$ cat src/rtl/uart_frame_assembler.sv
// -----------------------------------------------------------------------------
// uart_frame_assembler
//
// Collects bytes from a UART receiver into fixed-size image frames. A frame is
// one HEADER byte followed by IMG_BYTES payload bytes, which are written into
// an internal buffer. A completed frame is held (o_frame_valid) until the
// downstream consumer acknowledges it; while held, incoming bytes are dropped
// and flagged with o_overrun. A stalled frame is aborted after TIMEOUT_CLKS
// idle clocks and flagged with o_frame_err.
//
// Ports:
//   i_clk          system clock
//   i_rst          synchronous reset, active-high
//   i_rx_dv        one-cycle strobe, i_rx_byte is valid
//   i_rx_byte      received byte
//   i_frame_ack    consumer releases the buffer (only honoured while held)
//   i_rd_addr      buffer read address
//   o_rd_data      buffer[i_rd_addr], one clock of latency
//   o_frame_valid  level, a complete frame is held in the buffer
//   o_frame_err    one-cycle pulse, frame aborted by timeout
//   o_overrun      one-cycle pulse, byte dropped because the buffer is held
//   o_busy         high while a frame is being received
//   o_byte_cnt     payload bytes stored in the current frame
// -----------------------------------------------------------------------------
module uart_frame_assembler #(
  parameter logic [7:0] HEADER       = 8'hAA,
  parameter int         IMG_BYTES    = 32,
  parameter int         TIMEOUT_CLKS = 2000,
  parameter int         AW           = $clog2(IMG_BYTES)
) (
  input  logic          i_clk,
  input  logic          i_rst,
  input  logic          i_rx_dv,
  input  logic [7:0]    i_rx_byte,
  input  logic          i_frame_ack,
  input  logic [AW-1:0] i_rd_addr,
  output logic [7:0]    o_rd_data,
  output logic          o_frame_valid,
  output logic          o_frame_err,
  output logic          o_overrun,
  output logic          o_busy,
  output logic [AW:0]   o_byte_cnt
);

  localparam int TW    = $clog2(TIMEOUT_CLKS + 1);
  localparam int DEPTH = 1 << AW;

  // Count value held when the final payload byte arrives.
  localparam logic [AW:0] LP_LAST_IDX = (AW+1)'(IMG_BYTES - 1);

  // The timeout counter is cleared on the strobe edge and counts idle edges
  // after it. Firing on the edge that sees TIMEOUT_CLKS-2 places the error
  // pulse in the TIMEOUT_CLKS-th cycle after the last strobe, and IDLE is
  // entered on that same edge.
  localparam logic [TW-1:0] LP_TMO_FIRE = TW'(TIMEOUT_CLKS - 2);

  typedef enum logic [1:0] {
    S_IDLE = 2'd0,
    S_RECV = 2'd1,
    S_DONE = 2'd2
  } state_t;

  state_t        r_state;
  state_t        w_state_next;
  logic [AW:0]   r_byte_cnt;
  logic [AW:0]   w_byte_cnt_next;
  logic [TW-1:0] r_tmo;
  logic [TW-1:0] w_tmo_next;
  logic          r_frame_err;
  logic          w_frame_err_next;
  logic          r_overrun;
  logic          w_overrun_next;
  logic          r_busy;
  logic          r_frame_valid;
  logic          w_wr_en;
  logic [7:0]    r_rd_data;

  // Payload buffer: plain array with registered read so it maps onto block RAM.
  // Contents are intentionally left uninitialised and survive reset.
  logic [7:0] r_mem [DEPTH];

  // ---------------------------------------------------------------------------
  // Next-state and next-output logic
  // ---------------------------------------------------------------------------
  always_comb begin
    w_state_next     = r_state;
    w_byte_cnt_next  = r_byte_cnt;
    w_tmo_next       = r_tmo;
    w_frame_err_next = 1'b0;
    w_overrun_next   = 1'b0;
    w_wr_en          = 1'b0;

    case (r_state)
      S_IDLE: begin
        if (i_rx_dv && (i_rx_byte == HEADER)) begin
          w_state_next    = S_RECV;
          w_byte_cnt_next = '0;
          w_tmo_next      = '0;
        end
      end

      S_RECV: begin
        if (i_rx_dv) begin
          // Header-valued bytes are ordinary payload here; no resync.
          w_wr_en         = 1'b1;
          w_byte_cnt_next = r_byte_cnt + 1'b1;
          w_tmo_next      = '0;
          if (r_byte_cnt == LP_LAST_IDX) begin
            w_state_next = S_DONE;
          end
        end else if (r_tmo == LP_TMO_FIRE) begin
          w_frame_err_next = 1'b1;
          w_byte_cnt_next  = '0;
          w_tmo_next       = '0;
          w_state_next     = S_IDLE;
        end else begin
          w_tmo_next = r_tmo + 1'b1;
        end
      end

      S_DONE: begin
        // A byte arriving together with the ack is still dropped: the buffer
        // belongs to the consumer until the edge that takes the ack.
        if (i_rx_dv) begin
          w_overrun_next = 1'b1;
        end
        if (i_frame_ack) begin
          w_state_next    = S_IDLE;
          w_byte_cnt_next = '0;
        end
      end

      default: begin
        w_state_next    = S_IDLE;
        w_byte_cnt_next = '0;
        w_tmo_next      = '0;
      end
    endcase
  end

  // ---------------------------------------------------------------------------
  // State and registered outputs
  // ---------------------------------------------------------------------------
  always_ff @(posedge i_clk) begin
    if (i_rst) begin
      r_state       <= S_IDLE;
      r_byte_cnt    <= '0;
      r_tmo         <= '0;
      r_frame_err   <= 1'b0;
      r_overrun     <= 1'b0;
      r_busy        <= 1'b0;
      r_frame_valid <= 1'b0;
    end else begin
      r_state       <= w_state_next;
      r_byte_cnt    <= w_byte_cnt_next;
      r_tmo         <= w_tmo_next;
      r_frame_err   <= w_frame_err_next;
      r_overrun     <= w_overrun_next;
      r_busy        <= (w_state_next == S_RECV);
      r_frame_valid <= (w_state_next == S_DONE);
    end
  end

  // ---------------------------------------------------------------------------
  // Buffer write and read ports
  // ---------------------------------------------------------------------------
  always_ff @(posedge i_clk) begin
    if (w_wr_en) begin
      r_mem[r_byte_cnt[AW-1:0]] <= i_rx_byte;
    end
  end

  always_ff @(posedge i_clk) begin
    if (i_rst) begin
      r_rd_data <= 8'h00;
    end else begin
      r_rd_data <= r_mem[i_rd_addr];
    end
  end

  assign o_rd_data     = r_rd_data;
  assign o_frame_valid = r_frame_valid;
  assign o_frame_err   = r_frame_err;
  assign o_overrun     = r_overrun;
  assign o_busy        = r_busy;
  assign o_byte_cnt    = r_byte_cnt;

endmodule

$ cat config.mk
export PLATFORM = ihp-sg13g2
export DESIGN_NAME = uart_frame_assembler
export DESIGN_NICKNAME = d
export VERILOG_FILES = /design/src/rtl/uart_frame_assembler.sv
export SDC_FILE = /design/constraint.sdc
export NUM_CORES = 1
export LEC_CHECK = 0
export BUFFER_PORTS_ARGS = -buffer_cell sg13g2_buf_2
export CAP_MARGIN = 30
export CORE_ASPECT_RATIO = 1.2
export CORE_MARGIN = 20
export CORE_UTILIZATION = 32
export CTS_BUF_LIST = sg13g2_buf_4
export DETAILED_ROUTE_END_ITERATION = 10
export GPL_TIMING_DRIVEN = 0
export PLACE_DENSITY_LB_ADDON = 0.25
export SLEW_MARGIN = 10
export SYNTH_ARGS = -nofsm -noshare
export SYNTH_HDL_FRONTEND = slang
export SYNTH_SLANG_ARGS = --single-unit
$ cat constraint.sdc
create_clock -name i_clk -period 2.9 [get_ports i_clk]
set_input_delay 0.435 -clock i_clk [delete_from_list [all_inputs] [get_ports i_clk]]
set_output_delay 0.435 -clock i_clk [all_outputs]
set_load 0.01 [all_outputs]
# Yosys cells after proc, flatten, opt, wreduce, memory -nomap -nowiden
# Memories as Yosys holds them, arrays and structs flattened. A register that Yosys moved wholly into a read port is not among the register bits.
# Cells that the tools add are included.
[totals]
output_inout_bits = 18
reg_bits = 23
inputBits = 17
mem_bits_rw = 256
n_memories = 1
[mem_list]
columns = ["name", "words", "width", "rd", "rd_ports_with_merged_regs", "wr", "line", "source"]
rows = [
  ["r_mem", 32, 8, 1, 1, 1, "80", "logic [7:0] r_mem [DEPTH];"],
]
[op_classes]
add_sub_neg = 2
bitwise = 2
n_mux = 20
n_eq_ne = 10
reduce_logical = 6
[op_table]
columns = ["cell", "n"]
rows = [
  ["11-bit two-way mux", 3],
  ["11-bit one-hot mux with 3 select lines", 1],
  ["6-bit two-way mux", 4],
  ["6-bit one-hot mux with 3 select lines", 1],
  ["11-bit by 1-bit adder with 11-bit output (second input constant)", 1],
  ["11-bit == test (second input constant)", 1],
  ["2-bit two-way mux", 5],
  ["8-bit == test (second input constant)", 1],
  ["6-bit by 1-bit adder with 6-bit output (second input constant)", 1],
  ["6-bit by 5-bit == test with 1-bit output (second input constant)", 1],
  ["2-bit one-hot mux with 3 select lines", 1],
  ["1-bit two-way mux", 5],
  ["2-bit by 1-bit == test with 1-bit output (second input constant)", 2],
  ["2-bit == test (second input constant)", 2],
  ["2-bit != test (second input constant)", 2],
  ["3-bit != test (second input constant)", 1],
  ["3-bit AND reduction", 1],
  ["3-bit OR reduction", 1],
  ["2-bit zero test", 1],
  ["1-bit NOT", 2],
  ["2-bit AND reduction", 1],
  ["2-bit OR reduction", 1],
  ["1-bit logical AND", 1],
]

# Depth between registers and ports, before layout
# Gate-level depths: netlist of the first run.
[logic_depth]
ltp_word = 5
ltp_mapped = 8

# Worst setup path after synthesis of the first run
# OpenSTA, ideal clock, no wires.
[synth_timing]
kind = "input to register"
from = "input port i_rd_addr[2]"
to = "register r_rd_data[0] (netlist: o_rd_data[0]) (read register of r_mem)"
arrival_ps = 1233
stages = 6
setup_slack_ps = 1549
required_ps = 2782
n_path_buf = 2
cell_sequence = "buf_2 -> buf_4 -> mux4_1 -> mux4_1 -> a22oi_1 -> inv_1"
[synth_rtl]
columns = ["element", "line", "source"]
rows = [
  ["from (decl)", "36", "input logic [AW-1:0] i_rd_addr,"],
  ["to (decl)", "76", "logic [7:0] r_rd_data;"],
]

==> key figures, run 1 <==
Outcome
  – Status: finished clean

Logic synthesis
  – Post-Syn Area: 24800 µm²
  – Mapped Cells: 952
  – Synth top area share: 56.4%
  – Avg Inst Size Synth: 26.0 µm²
  – Top cell type by total area after synthesis: dfrbpq_1
  – Seq cells post-synth: 285
  – Netlist cell types: 37
  – Post-synthesis sequential area ratio: 56.4%
  – Synth area leaders: dfrbpq_1, mux2_1, mux4_1
  – Synth Warn #: 1

GRT
  – Initial antenna violation count: 0
  – First-pass GRT wire length: 77300 µm
  – Largest net degree at the start of global routing: 9
  – Number of global-route vias before repair: 9030
  – GR Util All Layers: 7.15%
  – GR Overflow Total: 0

Route
  – Post-route ant nets: 0
  – WL Metal2: 29900 µm
  – DRC violations left: 0
  – Routed WL: 55000 µm
  – Routed length on Metal3: 23900 µm
  – DR vias: 8407
  – Metal4 routed WL: 1170 µm
  – DRT Pass-1 Iters: 4
  – Uppermost routed layer: Metal5
  – Vias per inst: 5.98
  – 1st-iter DRT viols: 497
  – Routed wire per std cell: 39.1 µm

Die
  – Die Area: 101000 µm²
  – Core Region: 75700 µm²
  – Die W: 294 µm
  – Num rows: 79
  – Tapcell count: 0
  – I/O pin cnt: 35
  – Initial Util: 32.7%
  – Die height: 345 µm

Min path
  – Worst hold path class: input port to flop
  – Hold Path Depth: 2

Pwr
  – Max IR drop VDD: 1.85 mV
  – P per Cell Area: 263 nW/µm²
  – Leakage power: 3090 nW

Cells and area
  – Diode count: 0
  – Area Growth Syn to Fin: 15.2%
  – Share of cells above drive strength 1: 12.7%
  – Area of all placed cells without fillers: 28500 µm²
  – Nets: 1386

STA
  – Unrepaired setup endpoints after global routing: no
  – Period minus WS final: 2.13 ns
  – Worst-Margin Slew: 0.584 ns
  – Setup-failing EPs final: 0
  – Final hold viol count: 0
  – Final worst path period share: 73.5%
  – Setup TNS: 0 ns
  – Worst Skew: 0.0274 ns
  – Final Max Tran Viols: 0
  – Fmax: 0.469 GHz
  – Slew margin rel.: 76.7%
  – Max-fanout violation count: 0

CTS
  – CTS Hold Bufs: 0
  – Clock slew at reported path FFs: 0.05 ns
  – Clock latency on the worst-skew pair: 0.45 ns
  – Post-CTS sizing: 0
  – CTS tree: built
  – Htree depth: 3
  – Root buf cell: buf_4
  – Cts bufs inserted: 58
  – Clock buffer depth: 3
  – Setup bufs post-CTS: 0
  – Clk sinks: 285

Worst setup path
  – Setup crit end kind: flop
  – CP max-delay cell: buf_1
  – Crit Path Class: input port to flop
  – FF-to-FF setup slack: 1.15 ns
  – Crit path required time: 3.13 ns
  – Setup crit start: i_rd_addr[2]
  – CP Launch Type: input port
  – CP Cell Sequence: buf_2 > buf_8 > buf_1 > buf_8 > buf_1 > mux4_1 > o21ai_1 > a221oi_1
  – CP endpoint: o_rd_data[3]
  – CP max FO: 8
  – R2R cell count: 8
  – RR Endpoint: r_mem[31][6]
  – Worst r2r src: r_state[0]
  – Crit-path max cell delay: 0.44 ns
  – Data arrival, critical path: 2.37 ns

Placed design
  – Routability cong.: 0.462
  – IO buf count: 22
  – Post-place instance area: 27400 µm²
  – Dpl hpwl: 41700 µm

Run
  – Max_cap viols: 0
-- kinds of logic (layout without fill, tap and decap cells) --
| logic type | after synthesis | in the layout | share of synthesized area, % |
|---|---|---|---|
| other | 1 | 285 | 0.0293 |
| DFF | 285 | 285 | 56.4 |
| muxes | 336 | 336 | 30.0 |
| xor gates and xnor gates | 1 | 1 | 0.0586 |
| and+or+nand+nor | 155 | 155 | 5.69 |
| buffers and inverters | 117 | 287 | 5.54 |
| AOI/OAI and AO/OA | 57 | 57 | 2.32 |
-- cell type report --
class,instances,area [µm²]
Inverter,14,78.0
Tie cell,285,2070
Timing Repair Buffer,73,570
Clock inverter,32,191
Sequential cell,285,14000
Fill cell,4576,47100
Buffer,103,1290
Clock buffer,65,943
Multi-Input combinational cell,549,9430
-- metal layers --
metal / track usage [%] / up-vias
Metal4: 0.140 / 2
Metal2: 17.9 / 3953
Metal1: - / 4323
Metal5: 0 / -
Metal3: 11.2 / 129
-- stage by stage --
| step | power (mW) | hold WS [ns] | util, % | cells | worst slack (ns) |
|---|---|---|---|---|---|
| global placement | 5.70 | 0.305 | 35.7 | 1258 | 0.995 |
| detailed placement | 5.72 | 0.310 | 36.2 | 1309 | 0.244 |
| finish | 7.51 | 0.191 | 37.7 | 1406 | 0.768 |
| global route | 7.71 | 0.146 | 37.7 | 1406 | 0.669 |
| floorplan | 5.61 | 0.283 | - | 1236 | 1.55 |
| CTS | 7.53 | 0.164 | 37.7 | 1406 | 0.727 |
-- registers in the layout (all words and copies together), names as in the netlist --
| name | flops |
|---|---|
| o_overrun | 1 |
| o_frame_err | 1 |
| r_state | 2 |
| o_rd_data | 8 |
| r_tmo | 11 |
| o_byte_cnt | 6 |
| r_mem | 256 |
-- how the worst min path moves through the flow --
stage | from | slack (ns) | endpoint
2_1_floorplan | r_tmo[8] | 0.28 | r_tmo[8]
3_3_place_gp | r_tmo[8] | 0.31 | r_tmo[8]
3_5_place_dp | r_mem[16][6] | 0.31 | r_mem[16][6]
4_1_cts | i_rx_dv | 0.16 | o_overrun
5_1_grt | i_rx_dv | 0.15 | o_overrun
6_report | i_rx_dv | 0.19 | o_overrun
-- synth_stat cells, drive strengths merged --
cell type and count:
dfrbpq 285, mux2 269, buf 103, mux4 67, nor2 57, o21ai 29
nand2 27, a21oi 16, inv 14, nand2b 13, nor3 10, nor2b 9
or2 9, a221oi 8, nor4 7, nand3 5, nand3b 5, nand4 5
or3 4, a22oi 3, and3 2, a21o 1, and2 1, and4 1
tiehi 1, xnor2 1
-- cells in the final DEF, fill, tap and decap left out, types with 8 or more instances in the layout --
cell type,count
a21oi_1,15
nor3_1,9
buf_4,90
inv_1,38
or2_1,9
nor2b_1,8
mux4_1,67
dfrbpq_1,285
a221oi_1,8
tiehi,285
nand2b_1,12
nand2_1,26
buf_1,88
buf_2,43
nor2_2,10
buf_8,20
mux2_1,269
o21ai_1,29
nor2_1,47
-- worst max-delay path: cells and delay by family --
kind / cells / cell delay (ns)
buffers and inverters: 5 / 1.25
multiplexers: 1 / 0.32
AO/OA/AOI/OAI: 2 / 0.36
-- power by group --
group          switching [mW]  internal (mW)
Combinational           0.197          0.146
Sequential            0.00188           5.31
Clock                   0.998          0.860
No activity file was read; power rests on OpenSTA's default activity.
==> inputs of run 2 (changes only) <==
==> constraint.sdc (replaced) <==
create_clock -name i_clk -period 2 [get_ports i_clk]
set_input_delay 0.3 -clock i_clk [delete_from_list [all_inputs] [get_ports i_clk]]
set_output_delay 0.3 -clock i_clk [all_outputs]
set_load 0.01 [all_outputs]
==> run 2 against run 1 <==
  * First-iteration DRC count fell by 2.6%
  * Flip-flop and latch count did not move
  * Via count barely moved
  * Utilization barely moved
  * Non-clock buffer count did not move
  * Register-to-register slack got worse by 0.92 ns
  * Total power rose by 45%
  * Critical path depth did not move
  * Die area did not move
  * Largest cell class unchanged
  * Largest power group unchanged
  * Wire length barely moved
==> key figures, run 2 (synthesis results as in run 1) <==
Outcome
  – Status: finished clean

Worst setup path
  – Crit-path max cell delay: 0.39 ns
  – CP Cell Sequence: buf_2 > buf_8 > buf_2 > buf_8 > buf_1 > mux4_1 > o21ai_1 > a221oi_1
  – Crit path required time: 2.23 ns
  – CP max FO: 8
  – CP Buf/Inv Count: 5
  – CP top delay family: buffers and inverters
  – CP max-delay cell: buf_1
  – FF-to-FF setup slack: 0.23 ns
  – RR Endpoint: r_mem[31][6]
  – CP Launch Type: input port
  – Worst r2r src: r_state[0]
  – Setup crit end kind: flop
  – R2R cell count: 8
  – Crit Path Class: input port to flop
  – Data arrival, critical path: 2.00 ns

Die
  – Die Area: 101000 µm²
  – Initial Util: 32.7%
  – I/O pin cnt: 35
  – Tapcell count: 0
  – Die W: 294 µm
  – Core Region: 75700 µm²
  – Num rows: 79
  – Die height: 345 µm

Run
  – Max_cap viols: 0

Route
  – DR vias: 8408
  – Routed wire per std cell: 39.1 µm
  – Vias per inst: 5.98
  – 1st-iter DRT viols: 484
  – Routed WL: 55000 µm
  – DRT Pass-1 Iters: 4
  – DRC violations left: 0
  – Post-route ant nets: 0

GRT
  – Largest net degree at the start of global routing: 9
  – Number of global-route vias before repair: 9030
  – GR Util All Layers: 7.15%
  – First-pass GRT wire length: 77300 µm
  – GR Overflow Total: 0
  – Initial antenna violation count: 0

Pwr
  – Sw Pwr: 1.73 mW
  – P per Cell Area: 381 nW/µm²
  – Flop pwr share: 70.7%
  – Clock network power share: 24.8%
  – Int Power: 9.15 mW
  – Total power: 10.9 mW
  – Max IR drop VDD: 2.68 mV
  – Leakage power: 3090 nW
  – Combinational Power Share: 4.6%
  – Sw frac: 15.9%

CTS
  – CTS tree: built
  – Clock buffer depth: 3
  – Cts bufs inserted: 58
  – Clock slew at reported path FFs: 0.05 ns
  – Clk sinks: 285
  – Clock latency on the worst-skew pair: 0.45 ns
  – CTS Hold Bufs: 0
  – Htree depth: 3
  – Root buf cell: buf_4

Placed design
  – IO buf count: 22
  – Dpl cells: 1309
  – Dpl hpwl: 41700 µm
  – Routability cong.: 0.462

STA
  – Unrepaired setup endpoints after global routing: no
  – Max-fanout violation count: 0
  – Period minus WS final: 1.77 ns
  – Final Max Tran Viols: 0
  – Worst-Margin Slew: 0.584 ns
  – Final worst path period share: 88.5%
  – Worst hold margin: 0.0560 ns
  – Final hold viol count: 0
  – Worst Skew: 0.0276 ns
  – Setup-failing EPs final: 0
  – Fmax: 0.565 GHz
  – Slew margin rel.: 76.7%

Cells and area
  – Share of cells above drive strength 1: 12.9%
  – Area of the multi-input gates: 9430 µm²
  – Fin cells: 1406
  – FILL cells: 4575
  – Largest register FFs: 256
  – Nets: 1386
  – Diode count: 0
  – Area Growth Syn to Fin: 15.2%
  – Reg area: 14000 µm²
  – Commonest non-fill, non-tap cells in the layout: dfrbpq_1, tiehi, mux2_1

Min path
  – Hold Path Origin: i_rx_dv
  – Hold Path Depth: 2
  – Worst hold path class: input port to flop
  – Worst Hold End: o_overrun
[run 2: worst max path at each step]
stage,from,to,slack [ns],depth (start not counted)
after floorplan,i_rd_addr[2],o_rd_data[0],0.78,6
after global placement,i_rd_addr[0],o_rd_data[3],0.23,7
after detailed placement,i_rd_addr[2],o_rd_data[4],-0.52,8
after CTS,i_rd_addr[2],o_rd_data[4],0.19,8
after global routing,r_state[0],r_mem[31][0],0.11,8
final,i_rd_addr[2],o_rd_data[3],0.23,8
[run 2: routing by layer]
metal / wire length (µm) / track usage (%) / vias up
Metal5: 22 / 0 / -
Metal3: 23900 / 11.2 / 127
Metal4: 1230 / 0.140 / 2
Metal1: - / - / 4323
Metal2: 29800 / 17.9 / 3956
[run 2: layout make-up]
type / instances / share of cell area, %
Sequential cell: 285 / 48.9
Multi-Input combinational cell: 549 / 33.0
Tie cell: 285 / 7.25
Buffer: 103 / 4.53
Clock buffer: 65 / 3.31
Timing Repair Buffer: 73 / 2.01
Clock inverter: 32 / 0.667
Inverter: 14 / 0.273
[run 2: worst register-to-register path, stage delays in order (launching register included)]
cell,delay (ns)
dfrbpq_1,0.25
nand3b_1,0.21
or2_1,0.15
buf_4,0.08
buf_1,0.19
nor2_1,0.10
buf_4,0.13
buf_1,0.31
mux2_1,0.24
[run 2: what timing repair did]
action / 4_1_cts / 5_1_grt
hold endpoints to repair: 0 / 0
endpoints found under the setup margin: 3 / 0
setup buffers: 0 / 0
gates resized for setup: 2 / 0
[run 2: stage by stage]
stage	instance area [µm²]	utilization (%)	worst slack (ns)	TNS, ns
floorplan	26800	-	0.784	0
global placement	27000	35.7	0.230	0
detailed placement	27400	36.2	-0.521	-3.47
CTS	28500	37.7	0.193	0
global route	28500	37.7	0.114	0
finish	28500	37.7	0.230	0
[run 2: power by group through the flow]
stage	logic, mW	clock network, mW	registers, mW
floorplan	0.325	0	7.81
global placement	0.456	0	7.80
detailed placement	0.496	0	7.80
CTS	0.496	2.73	7.69
global route	0.538	2.96	7.68
finish	0.496	2.70	7.70
